## config.mk

```make
export PLATFORM = asap7
export DESIGN_NAME = multicycle_ctrl
export DESIGN_NICKNAME = d
export VERILOG_FILES = /design/src/rtl/multicycle_ctrl.sv
export SDC_FILE = /design/constraint.sdc
export NUM_CORES = 1
export LEC_CHECK = 0
export BUFFER_PORTS_ARGS = -buffer_cell BUFx2_ASAP7_75t_R
export CAP_MARGIN = 20
export CORE_ASPECT_RATIO = 0.7
export CORE_MARGIN = 1
export CORE_UTILIZATION = 49
export CORNER = TC
export DETAILED_ROUTE_END_ITERATION = 7
export GPL_ROUTABILITY_DRIVEN = 0
export PLACE_DENSITY = 0.77
export SLEW_MARGIN = 0
export SYNTH_ARGS = -nofsm -noshare
export SYNTH_HDL_FRONTEND = slang
export SYNTH_SLANG_ARGS = --single-unit
```

## constraint.sdc

```tcl
# times in ps, capacitances in fF
create_clock -name clk -period 290 [get_ports clk]
set_input_delay 14.5 -clock clk [delete_from_list [all_inputs] [get_ports clk]]
set_output_delay 14.5 -clock clk [all_outputs]
set_load 2 [all_outputs]
```

## src/rtl/multicycle_ctrl.sv

```systemverilog
`default_nettype none
// ============================================================================
// Module   : multicycle_ctrl
// Purpose  : Multi-cycle control FSM for the single-ALU processor datapath.
//            Fetches one instruction, decodes its opcode class and sequences
//            the shared ALU, data memory and register-file write-back.
//            Memory waits are guarded by a watchdog that aborts with bus_err.
// Revision : 1.0  initial release
// ----------------------------------------------------------------------------
// Ports
//   clk          in   rising-edge clock
//   rst_n        in   synchronous active-low reset (also gates all outputs)
//   run          in   permits a new fetch; sampled only in FETCH
//   opcode[6:0]  in   IR[6:0], valid from DECODE onward
//   branch_taken in   ALU compare result, used in EXECUTE of a branch
//   imem_ready   in   instruction memory data valid
//   dmem_ready   in   data memory access complete
//   imem_req     out  instruction fetch request
//   ir_we        out  IR load strobe
//   pc_we        out  PC write enable
//   pc_sel       out  0 = PC+4, 1 = branch target
//   MUXsel1      out  ALU operand-B select, 0 = R2D2, 1 = imm
//   aluout_we    out  ALU result register load
//   dmem_req     out  data memory request
//   dmem_we      out  1 = store, 0 = load
//   reg_we       out  register file write enable
//   wb_sel       out  0 = ALU result, 1 = load data
//   illegal_op   out  one-cycle pulse on an unknown opcode
//   bus_err      out  one-cycle pulse on a memory wait timeout
//   busy         out  low only in FETCH with run = 0
// ============================================================================
module multicycle_ctrl #(
  parameter int unsigned MEM_TIMEOUT = 15
) (
  input  logic       clk,
  input  logic       rst_n,
  input  logic       run,
  input  logic [6:0] opcode,
  input  logic       branch_taken,
  input  logic       imem_ready,
  input  logic       dmem_ready,
  output logic       imem_req,
  output logic       ir_we,
  output logic       pc_we,
  output logic       pc_sel,
  output logic       MUXsel1,
  output logic       aluout_we,
  output logic       dmem_req,
  output logic       dmem_we,
  output logic       reg_we,
  output logic       wb_sel,
  output logic       illegal_op,
  output logic       bus_err,
  output logic       busy
);

  typedef enum logic [2:0] {
    S_FETCH   = 3'd0,
    S_DECODE  = 3'd1,
    S_EXECUTE = 3'd2,
    S_MEM     = 3'd3,
    S_WB      = 3'd4
  } state_t;

  // OP_NONE doubles as the reset value and the "illegal" class.
  typedef enum logic [2:0] {
    OP_NONE = 3'd0,
    OP_R    = 3'd1,
    OP_I    = 3'd2,
    OP_LD   = 3'd3,
    OP_ST   = 3'd4,
    OP_BR   = 3'd5
  } op_t;

  localparam logic [7:0] TIMEOUT_CNT = 8'(MEM_TIMEOUT);

  state_t     state_q, state_d;
  op_t        op_q, op_d;
  logic [7:0] cnt_q, cnt_d;
  op_t        op_class;

  function automatic op_t classify(input logic [6:0] opc);
    case (opc)
      7'b0110011: classify = OP_R;
      7'b0010011: classify = OP_I;
      7'b0000011: classify = OP_LD;
      7'b0100011: classify = OP_ST;
      7'b1100011: classify = OP_BR;
      default:    classify = OP_NONE;
    endcase
  endfunction

  always_comb begin
    state_d    = state_q;
    op_d       = op_q;
    cnt_d      = cnt_q;
    op_class   = classify(opcode);
    imem_req   = 1'b0;
    ir_we      = 1'b0;
    pc_we      = 1'b0;
    pc_sel     = 1'b0;
    MUXsel1    = 1'b0;
    aluout_we  = 1'b0;
    dmem_req   = 1'b0;
    dmem_we    = 1'b0;
    reg_we     = 1'b0;
    wb_sel     = 1'b0;
    illegal_op = 1'b0;
    bus_err    = 1'b0;
    busy       = 1'b1;

    case (state_q)
      S_FETCH: begin
        imem_req = run;
        busy     = run;
        if (run) begin
          // A ready arriving on the timeout cycle still completes the fetch.
          if (imem_ready) begin
            ir_we   = 1'b1;
            pc_we   = 1'b1;
            state_d = S_DECODE;
          end else if (cnt_q == TIMEOUT_CNT) begin
            bus_err = 1'b1;
            cnt_d   = 8'd0;  // re-entering FETCH restarts the watchdog
          end else begin
            cnt_d = cnt_q + 8'd1;
          end
        end
      end

      S_DECODE: begin
        op_d = op_class;
        // op_q is not yet updated here, so the pulse comes from the live opcode.
        if (op_class == OP_NONE) begin
          illegal_op = 1'b1;
          state_d    = S_FETCH;
          cnt_d      = 8'd0;
        end else begin
          state_d = S_EXECUTE;
        end
      end

      S_EXECUTE: begin
        case (op_q)
          OP_R: begin
            aluout_we = 1'b1;
            state_d   = S_WB;
          end
          OP_I: begin
            MUXsel1   = 1'b1;
            aluout_we = 1'b1;
            state_d   = S_WB;
          end
          OP_LD, OP_ST: begin
            MUXsel1   = 1'b1;
            aluout_we = 1'b1;
            state_d   = S_MEM;
            cnt_d     = 8'd0;
          end
          OP_BR: begin
            pc_sel  = 1'b1;
            pc_we   = branch_taken;
            state_d = S_FETCH;
            cnt_d   = 8'd0;
          end
          default: begin
            state_d = S_FETCH;
            cnt_d   = 8'd0;
          end
        endcase
      end

      S_MEM: begin
        dmem_req = 1'b1;
        dmem_we  = (op_q == OP_ST);
        if (dmem_ready) begin
          if (op_q == OP_LD) begin
            state_d = S_WB;
          end else begin
            state_d = S_FETCH;
            cnt_d   = 8'd0;
          end
        end else if (cnt_q == TIMEOUT_CNT) begin
          bus_err = 1'b1;
          state_d = S_FETCH;
          cnt_d   = 8'd0;
        end else begin
          cnt_d = cnt_q + 8'd1;
        end
      end

      S_WB: begin
        reg_we  = 1'b1;
        wb_sel  = (op_q == OP_LD);
        state_d = S_FETCH;
        cnt_d   = 8'd0;
      end

      default: begin
        state_d = S_FETCH;
        cnt_d   = 8'd0;
      end
    endcase

    // Outputs are squashed combinationally so nothing leaks during reset.
    if (!rst_n) begin
      imem_req   = 1'b0;
      ir_we      = 1'b0;
      pc_we      = 1'b0;
      pc_sel     = 1'b0;
      MUXsel1    = 1'b0;
      aluout_we  = 1'b0;
      dmem_req   = 1'b0;
      dmem_we    = 1'b0;
      reg_we     = 1'b0;
      wb_sel     = 1'b0;
      illegal_op = 1'b0;
      bus_err    = 1'b0;
      busy       = 1'b0;
    end
  end

  always_ff @(posedge clk) begin
    if (!rst_n) begin
      state_q <= S_FETCH;
      op_q    <= OP_NONE;
      cnt_q   <= 8'd0;
    end else begin
      state_q <= state_d;
      op_q    <= op_d;
      cnt_q   <= cnt_d;
    end
  end

endmodule
`default_nettype wire

```

# Word-level counts from Yosys, hierarchy flattened
# Index checks and enable logic that the tools add are counted.
[classes]
addsub = 1
n_eq_ne = 22
muxes = 54
n_reduce_logical = 8
[ops]
columns = ["op", "n"]
rows = [
  ["$mux 8", 7],
  ["$mux 1", 35],
  ["$pmux 8 s4", 1],
  ["$mux 3", 5],
  ["$pmux 3 s5", 1],
  ["$eq 7x6->1 const B", 2],
  ["$eq 3x2->1 const B", 4],
  ["$pmux 3 s4", 1],
  ["$ne 2x2->1 const B", 5],
  ["$eq 3x3->1 const B", 3],
  ["$add 8x1->8 const B", 1],
  ["$eq 8x4->1 const B", 1],
  ["$eq 7x2->1 const B", 1],
  ["$eq 7x5->1 const B", 1],
  ["$eq 7x7->1 const B", 1],
  ["$eq 3x1->1 const B", 2],
  ["$logic_not 3->1", 2],
  ["$ne 3x3->1 const B", 2],
  ["$pmux 3 s2", 1],
  ["$reduce_and 5->1", 1],
  ["$pmux 1 s2", 2],
  ["$reduce_or 2->1", 2],
  ["$reduce_or 4->1", 1],
  ["$reduce_and 3->1", 1],
  ["other kinds (2)", 2],
]
[totals]
register_bits = 14
input_bits = 13
output_inout_bits = 13

# Longest topological paths before layout
# Gate-level depths: netlist (run 1).
[logic_depth]
depth_word = 6
depth_mapped = 8
ltp_nobuf = 5

# Least setup slack after synthesis (run 1)
# No wires, ideal clock.
[synth_timing]
path_type = "register to register"
from = "register cnt_q[0]"
to = "register cnt_q[6]"
arrival_time_ps = 276.1
required_time_ps = 283.6
path_slack_ps = 7.5
path_stages_with_launch = 7
path_buffers = 1
period_less_slack_ps = 282.5
cell_sequence = "DFFHQNx1 > OR4x1 > OR5x1 > BUFx3 > OA211x2 > OR3x1 > AO32x1"
[synth_via]
elab_chain_cells = 5
[synth_lines]
columns = ["element", "line", "source"]
rows = [
  ["from (decl)", "79", "logic [7:0] cnt_q, cnt_d;"],
  ["from (signal assigned)", "231", "cnt_q <= cnt_d;"],
  ["$add 8x1->8 or $eq 8x4->1 (tied branches)", "--", ""],
  ["$mux 8 *", "122, 183", ""],
  ["$mux 8", "118", "if (imem_ready) begin"],
  ["$mux 8", "116", "if (run) begin"],
  ["$pmux 8 s4 *", "112", "case (state_q)"],
]
# Every way passes the cells marked *; elsewhere a longest branch is shown, timed or not. The select of a mux whose other input is x is not followed.
# A chain may end at the register's enable or synchronous reset.

# Worst setup path after layout (run 1)
[layout_timing]
from = "register cnt_q[1]"
to = "output bus_err"
[layout_via]
elab_chain_cells = 6
[layout_lines]
columns = ["element", "line", "source"]
rows = [
  ["$eq 8x4->1 *", "122, 183", ""],
  ["$mux 1 *", "122, 183", ""],
  ["$mux 1", "118", ""],
  ["$mux 1", "116", ""],
  ["$pmux 1 s2 *", "112", ""],
  ["$mux 1 *", "206", "if (!rst_n) begin"],
  ["to (decl)", "53", "output logic bus_err,"],
]
# Every way passes the cells marked *; elsewhere a longest branch is shown, timed or not.

==> run metrics, run 1 <==
status=complete, no violations; Crit path required time=276 ps; worst r2r dst=cnt_q[7]; DRC violations left=0; slew margin rel.=73.17%; final setup violation count=0; nets@finish=193; I/O Buffers=25; Final Total Pwr=166.3 uW; Sw Share=34.01%; Distinct cells, synth=24; Final ANT Viol Nets=0; GRT Max-Usage Layer=M2; R2R setup slack=7 ps; Worst-Skew Late Latency=42 ps; Hold Path Class=in -> reg; type of origin of the critical path=register; top-area cell type share of the netlist area=26.32%; grt M4 use=3.221%; commonest non-fill, non-tap cell in the layout=BUFx2; logic gate share of total power=43.5%; Psw=56.55 uW; min-delay src=opcode[6]; Max Slew Vio Count=0; R2R Path Start=cnt_q[1]; CTS tree=built; gr ovfl total=0; fin crit period=282.6 ps; Ys Warns=1; starting density of the core=50.47%; DIE WIDTH=8.725 um; largest net degree at the start of global routing=28; routed wl M3=161 um; M2 WL=118 um; CP max stage delay=60 ps; first-pass GRT wire length=554 um; Internal Power=109.7 uW; Seq pwr share=39.7%; Final Hold Fails=0; Clock Skews=3.140 ps; Syn Area/Cell=0.1070 um^2; Via density=6.783; Vias=1,438; n_diodes=0; # Max-Cap Violations=0; Fmax=3538 MHz; Post-Route WL=342 um; slew of the pin with the lowest slew margin=85.86 ps; core area=30.73 um^2; Max FO, Critical Path=3; cts bufs inserted=3; Post-Syn Nets=158; arrival time worst endpoint=268 ps; I/O pin total=26; vias in the first global route=1,338; most frequent cells in the layout=BUFx2, INVx1, AND3x1, DFFHQNx1, BUFx3; clk slew on worst S/H paths=25 ps; Leakage=0.01815 uW; sink of the worst hold path=op_q[1]; kind of critical path=reg -> out; M4 wire length=49 um; 1st-pass router iterations=2; CTS max path bufs=2; cell taking the most area after synthesis=DFFHQNx1; #FFs+latches synth=14; hpwl dp=265.4 um; critical path's top delay family=simple AND/OR/NAND/NOR gates; DR WL/cell=1.613 um; GR Util M2=15.64%; pwr dens=8713 nW/um^2; Setup TNS=0 ps; GRT Overall Usage=7.424%; initial DRC count=14; hold depth=4; register area share after synthesis=26.32%; crit share post-route=97.46%; unrepaired setup endpoints after global routing=no; routing usage on M3=15.49%; critical path's slowest cell=DFFHQNx1; CTS Hold Buffers Added=0; Mapped Area=15.51 um^2; Reg2Reg Depth=7; share of layout cells above drive strength 1=38.76%; crit path cell chain=OR4x1 -> OR5x1 -> BUFx3 -> INVx1 -> AND3x1 -> BUFx2; root buffer cell=BUFx2; VDD IR max=2.417 mV; area grow syn2layout=23.03%; buffers and inverters on the worst path=3; Die Area=58.53 um^2; Post-Syn Instances=145; FP Rows=17; CP Capture Type=output port; # clock sinks=14; clock power share=16.9%; Die H=6.708 um; H-tree depth=1; Synth area leaders=DFFHQNx1, AND3x1, INVx1
-- timing repair --
item	4_1_cts	5_1_grt
gates resized for setup	0	0
setup buffers	3	3
pin swaps	1	4
endpoints found under the setup margin	1	7
gates cloned	0	0
-- metal layers --
| layer | part of all wire (%) | up-vias |
|---|---|---|
| M1 | - | 581 |
| M2 | 35 | 727 |
| M3 | 47 | 113 |
| M4 | 14 | 17 |
| M5 | 3.8 | 0 |
| M6 | 0 | 0 |
| M7 | 0 | - |
-- synthesized netlist by cell type --
cell type and instances:
AND3x1 21, AOI21x1 2, INVx1 25, OR2x2 2
NOR2x1 5, XNOR2x2 1, BUFx3 1, AND2x2 12
OA21x2 9, OR3x1 8, BUFx2 7, OR5x1 1
AO221x1 1, OR4x1 2, AO21x1 6, AND5x1 1
NOR3x1 1, DFFHQNx1 14, NAND2x1 4, OA31x2 1
OA211x2 3, AND4x1 8, AOI211x1 1, AO32x1 9
-- power by group through the flow --
stage / clock network, uW / registers [uW] / logic, uW
floorplan: 0 / 68.5 / 55.7
global placement: 0 / 68.5 / 68.3
detailed placement: 0 / 68.7 / 69.2
CTS: 28.3 / 66.2 / 69.4
global route: 30.0 / 66.3 / 75.8
finish: 28.0 / 66.0 / 72.3
-- area by class of cell --
type	count	area (um^2)
inverters	25	1.094
repair buffers	38	2.960
fillers	171	11.65
multi-input cells	98	9.739
flip-flops and latches	14	4.082
clock buffers	3	0.2187
well taps	34	0.9914
-- through the flow --
stage               area (um^2)  cells  hold slack [ps]  util, %  setup slack [ps]
detailed placement        18.34    203            66.80    59.68             8.691
finish                    19.09    212            17.65    62.10             7.357
global route              19.09    212            17.60    62.10            0.8557
CTS                       18.82    209            17.20    61.24        -0.0001665
global placement          18.34    203            65.53    59.68             15.09
floorplan                 15.51    145            40.45        -             7.528
-- registers in the layout, summed over array words and instances, names as in the netlist --
| register | flops |
|---|---|
| cnt_q | 8 |
| op_q | 3 |
| state_q | 3 |
-- tightest hold or removal path: stages --
cell and delay (ps):
BUFx2 14, INVx1 9, AND4x1 15, OA21x2 22
-- how the worst max path moves through the flow --
stage               depth (start not counted)  startpoint  slack [ps]        to
floorplan                                   6    cnt_q[0]           8  cnt_q[6]
global placement                            6    cnt_q[3]          15  cnt_q[4]
detailed placement                          6    cnt_q[1]           9  cnt_q[4]
CTS                                         6    cnt_q[1]     -0.0002   bus_err
global route                                6    cnt_q[1]         0.9   bus_err
finish                                      6    cnt_q[1]           7   bus_err
-- logic make-up after synthesis --
logic type | share of synthesized area [%]
AOI/OAI and AO/OA | 23.31
xor gates and xnor gates | 1.034
buffers and inverters | 10.90
DFF | 26.32
and+or+nand+nor | 38.44
Power figures use the tool's default switching activity.
==> run 2: changes to the inputs <==
--- a/config.mk
+++ b/config.mk
@@ -6,14 +6,12 @@
 export NUM_CORES = 1
 export LEC_CHECK = 0
 export BUFFER_PORTS_ARGS = -buffer_cell BUFx2_ASAP7_75t_R
-export CAP_MARGIN = 20
 export CORE_ASPECT_RATIO = 0.7
 export CORE_MARGIN = 1
-export CORE_UTILIZATION = 49
+export CORE_UTILIZATION = 35
 export CORNER = TC
 export DETAILED_ROUTE_END_ITERATION = 7
 export GPL_ROUTABILITY_DRIVEN = 0
-export PLACE_DENSITY = 0.77
 export SLEW_MARGIN = 0
 export SYNTH_ARGS = -nofsm -noshare
 export SYNTH_HDL_FRONTEND = slang
==> run metrics, run 2 (synthesis results as in run 1) <==
gr ovfl total=0 (unchanged); VDD IR max=2.535 mV (+4.9%); Clock Skews=3.229 ps (+0.08821 ps); starting density of the core=36.44% (-14 points); slew of the pin with the lowest slew margin=90.11 ps (+4.245 ps); Hold Path Class=in -> reg; kind of critical path=reg -> reg; flip-flop count of the largest register after layout=8 (unchanged); routed wl M3=141 um (-12%); Via density=6.525 (-3.8%); H-tree depth=1 (unchanged); DIE WIDTH=9.957 um (+14%); crit share post-route=96.59% (-0.87 points); root buffer cell=BUFx2; largest reg by FF count=cnt_q; area grow syn2layout=26.03%; fin crit period=280.1 ps (-2.531 ps); I/O pin total=26 (unchanged); hold depth=4 (unchanged); Largest regs=cnt_q (8), op_q (3), state_q (3); DRC violations left=0 (unchanged); Reg2Reg Depth=7 (unchanged); Final Total Pwr=174.2 uW (+4.8%); unrepaired setup endpoints after global routing=no; clk slew on worst S/H paths=27 ps (+2 ps); CTS Hold Buffers Added=0 (unchanged); M4 wire length=41 um (-16%); cts bufs inserted=3 (unchanged); commonest non-fill, non-tap cell in the layout=BUFx2; Max Slew Vio Count=0 (unchanged); Final Hold Fails=0 (unchanged); CP Capture Type=register; # Max-Cap Violations=0 (unchanged); Setup TNS=0 ps (unchanged); M2 WL=145 um (+23%); cts repair resizes=0 (unchanged); fin util=45.92% (-16 points); CTS tree=built; type of origin of the critical path=register; GRT Overall Usage=5.743% (-1.7 points); # clock sinks=14 (unchanged); worst r2r dst=cnt_q[6]; nets@finish=195 (+1.0%); share of layout cells above drive strength 1=39.78% (+1.0 points); initial DRC count=16 (+2); R2R setup slack=10 ps (+2 ps); Vias=1,442 (+0.28%); Max FO, Critical Path=6 (+3); Final ANT Viol Nets=0 (unchanged); FP Rows=20 (+3); slew margin rel.=71.84% (-1.3 points); DR WL/cell=1.548 um (-4.1%); most frequent cells in the layout=BUFx2, INVx1, AND3x1, BUFx3, DFFHQNx1; hpwl dp=266.1 um (+0.26%); Die H=7.570 um (+13%); setup ws final=9.887 ps (+2.531 ps); n_diodes=0 (unchanged); final setup violation count=0 (unchanged); Worst-Skew Late Latency=43 ps (about the same); vias in the first global route=1,296 (-3.1%); I/O Buffers=25 (unchanged); Crit path required time=330 ps (+54 ps); Fmax=3570 MHz (+0.90%); min-delay src=imem_ready; CTS max path bufs=2 (unchanged); R2R Path Start=cnt_q[1]; Leakage=0.01873 uW (+3.2%); core area=42.57 um^2 (+39%); first-pass GRT wire length=568 um (+2.5%); 1st-pass router iterations=4 (+2); sink of the worst hold path=state_q[0]; pwr dens=8910 nW/um^2 (+2.3%); status=complete, no violations; arrival time worst endpoint=320 ps (+52 ps); largest net degree at the start of global routing=28 (unchanged); post-place setup slack=6.975 ps (-1.716 ps); Post-Route WL=342 um (unchanged); Die Area=75.37 um^2 (+29%)
## run 2: cell count changes in the layout (fill, tap and decap cells not counted), sizes merged
| cell | previous run | this run |
|---|---|---|
| BUF | 41 | 44 |
## run 2: timing repair
| action | CTS | global route |
|---|---|---|
| setup buffers | 4 | 4 |
| pin swaps | 1 | 3 |
| setup endpoints to repair | 1 | 7 |
## run 2: area by class of cell
type | instances | area, um^2
clock buffers | 4 | 0.3353
fillers | 226 | 23.02
repair buffers | 40 | 3.135
multi-input cells | 98 | 9.739
flip-flops and latches | 14 | 4.082
well taps | 40 | 1.166
inverters | 25 | 1.094
## run 2: routing by layer
metal	GRT usage [%]	share of wire [%]	vias up
M5	1.775	3.8	0
M1	-	-	586
M7	0	0	-
M6	0	0	0
M3	9.656	41	104
M4	2.264	12	17
M2	14.56	42	735
## run 2: worst max-delay path, cell delays in order (launching register included)
cell,delay [ps]
DFFHQNx1,57
OR4x1,46
OR5x1,43
BUFx3,22
BUFx3,22
NAND2x1,16
NOR3x1,29
AO32x1,41
## run 2: report_power, final
part	total (uW)	internal (uW)	switching, uW	leakage, uW
combinational	72.6	36.1	36.5	0.0153
clock	36.1	16.9	19.2	0.000341
sequential	65.5	62.9	2.64	0.00309
## run 2: how the worst max path moves through the flow
stage	startpoint	slack, ps	endpoint
2_1_floorplan	cnt_q[0]	8	cnt_q[6]
3_3_place_gp	cnt_q[3]	13	cnt_q[4]
3_5_place_dp	cnt_q[3]	7	cnt_q[4]
4_1_cts	cnt_q[0]	2	bus_err
5_1_grt	cnt_q[2]	2	bus_err
6_report	cnt_q[1]	10	cnt_q[6]
## run 2: metrics by stage
stage               cells  hold WS [ps]  area (um^2)
finish                221         15.10        19.55
global route          221         14.97        19.55
CTS                   217         14.91        19.20
detailed placement    209         65.81        18.52
global placement      209         65.80        18.52
floorplan             145         40.45        15.51
==> run 3: changes to the inputs <==
--- a/config.mk
+++ b/config.mk
@@ -8,11 +8,13 @@
 export BUFFER_PORTS_ARGS = -buffer_cell BUFx2_ASAP7_75t_R
 export CORE_ASPECT_RATIO = 0.7
 export CORE_MARGIN = 1
-export CORE_UTILIZATION = 35
+export CORE_UTILIZATION = 49
 export CORNER = TC
 export DETAILED_ROUTE_END_ITERATION = 7
 export GPL_ROUTABILITY_DRIVEN = 0
+export PLACE_DENSITY = 0.77
 export SLEW_MARGIN = 0
 export SYNTH_ARGS = -nofsm -noshare
 export SYNTH_HDL_FRONTEND = slang
 export SYNTH_SLANG_ARGS = --single-unit
+export TNS_END_PERCENT = 50
==> run metrics, run 3 (synthesis results as in run 1) <==
non-filler instance count after layout=210 (-5.0%); critical path's slowest cell=DFFHQNx1; hpwl dp=265.4 um (-0.26%); core area=30.73 um^2 (-28%); Hold Path Class=in -> reg; grt M4 use=3.221% (+0.96 points); GR Util M2=15.64% (+1.1 points); first-pass GRT wire length=554 um (-2.5%); commonest non-fill, non-tap cell in the layout=BUFx2; worst setup path end=bus_err; min-delay src=opcode[6]; DR WL/cell=1.629 um (+5.2%); largest net degree at the start of global routing=28 (unchanged); Post-Route WL=342 um (unchanged); Fmax=3544 MHz (-0.74%); arrival time worst endpoint=268 ps (-52 ps); critical path's top delay family=simple AND/OR/NAND/NOR gates; Die Area=58.53 um^2 (-22%); share of layout cells above drive strength 1=38.07% (-1.7 points); M4 wire length=42 um (+2.4%); crit share post-route=97.31% (+0.72 points); # clock sinks=14 (unchanged); GRT Overall Usage=7.424% (+1.7 points); Largest regs=cnt_q (8), op_q (3), state_q (3); H-tree depth=1 (unchanged); flip-flop count of the largest register after layout=8 (unchanged); Crit path required time=276 ps (-54 ps); worst r2r dst=cnt_q[1]; n_diodes=0 (unchanged); # Max-Cap Violations=0 (unchanged); routing usage on M3=15.49% (+5.8 points); CP max stage delay=60 ps (+3 ps); area grow syn2layout=21.99%; CP Launch Point=cnt_q[1]; I/O pin total=26 (unchanged); fin crit period=282.2 ps (+2.090 ps); gr ovfl total=0 (unchanged); Reg2Reg Depth=7 (unchanged); slew of the pin with the lowest slew margin=87.97 ps (-2.139 ps); Max Slew Vio Count=0 (unchanged); M2 WL=119 um (-18%); routed wl M3=167 um (+18%); post-place setup slack=8.691 ps (+1.716 ps); type of origin of the critical path=register; most frequent cells in the layout=BUFx2, INVx1, AND3x1, DFFHQNx1; starting density of the core=50.47% (+14 points); CTS tree=built; final setup violation count=0 (unchanged); Clock Skews=3.640 ps (+0.4114 ps); R2R setup slack=9 ps (about the same); placed insts=203 (-2.9%); I/O Buffers=25 (unchanged); Leakage=0.01788 uW (-4.6%); slew margin rel.=72.51% (+0.67 points); unrepaired setup endpoints after global routing=no; worst hold margin=16.81 ps (+1.715 ps); status=complete, no violations; VDD IR max=2.414 mV (-4.8%); R2R Path Start=cnt_q[1]; Worst-Skew Late Latency=42 ps (about the same); largest reg by FF count=cnt_q; Final Hold Fails=0 (unchanged); pwr dens=8736 nW/um^2 (-2.0%); crit path cell chain=OR4x1 -> OR5x1 -> BUFx3 -> INVx1 -> AND3x1 -> BUFx2; Via density=6.829 (+4.7%); CP Capture Type=output port; Vias=1,434 (-0.55%); DRC violations left=0 (unchanged); GRT Max-Usage Layer=M2; clk slew on worst S/H paths=26 ps (about the same); 1st-pass router iterations=3 (-1); Max FO, Critical Path=3 (-3); FP Rows=17 (-15%); vias in the first global route=1,338 (+3.2%); Die H=6.708 um (-11%); kind of critical path=reg -> out; Final ANT Viol Nets=0 (unchanged); cts bufs inserted=3 (unchanged); nets@finish=191 (-2.1%); root buffer cell=BUFx2; critical path depth=6 (-1); initial DRC count=17 (+1); Final Total Pwr=165.3 uW (-5.1%); Setup TNS=0 ps (unchanged); CTS max path bufs=2 (unchanged); CTS Hold Buffers Added=0 (unchanged); buffers and inverters on the worst path=3 (+1); DIE WIDTH=8.725 um (-12%); setup ws final=7.797 ps (-2.090 ps)
-- run 3: changes by cell type in the layout (fill, tap and decap cells not counted), sizes merged --
cell and change:
BUF -5
-- run 3: per-layer routing --
layer | part of all wire [%] | up-vias
M7 | 0 | -
M6 | 0 | 0
M5 | 3.5 | 0
M4 | 12 | 17
M3 | 49 | 100
M2 | 35 | 740
M1 | - | 577
-- run 3: stage by stage --
stage,util (%),area (um^2)
floorplan,-,15.51
global placement,59.68,18.34
detailed placement,59.68,18.34
CTS,61.24,18.82
global route,61.58,18.92
finish,61.58,18.92
-- run 3: cell type report --
class,instances,area [um^2]
Fill cell,170,11.81
Multi-Input combinational cell,98,9.739
Tap cell,34,0.9914
Clock buffer,3,0.2187
Timing Repair Buffer,36,2.799
Inverter,25,1.094
Sequential cell,14,4.082
-- run 3: how the worst min path moves through the flow --
| stage | endpoint | slack [ps] | depth (start not counted) |
|---|---|---|---|
| after detailed placement | state_q[0] | 67 | 4 |
| final | op_q[1] | 17 | 4 |
| after global routing | op_q[1] | 18 | 4 |
| after CTS | op_q[1] | 17 | 4 |
| after global placement | state_q[0] | 66 | 4 |
| after floorplan | state_q[0] | 40 | 3 |
-- run 3: worst register-to-register path: stages (launching register included) --
cell	delay, ps
DFFHQNx1	60
OR4x1	47
OR5x1	44
BUFx3	22
BUFx3	22
NAND2x1	17
NOR3x1	28
AO32x1	41
-- run 3: power by group --
part | internal (uW) | total, uW | switching [uW]
logic | 34.9 | 70.7 | 35.8
registers | 62.9 | 66.2 | 3.23
clock network | 10.7 | 28.5 | 17.7
-- run 3: repair_timing --
action / in CTS / in global routing
gates resized for setup: 0 / 1
pin swaps: 1 / 7
endpoints found under the hold margin: 0 / 0
setup buffers: 3 / 1
endpoints found under the setup margin: 1 / 7
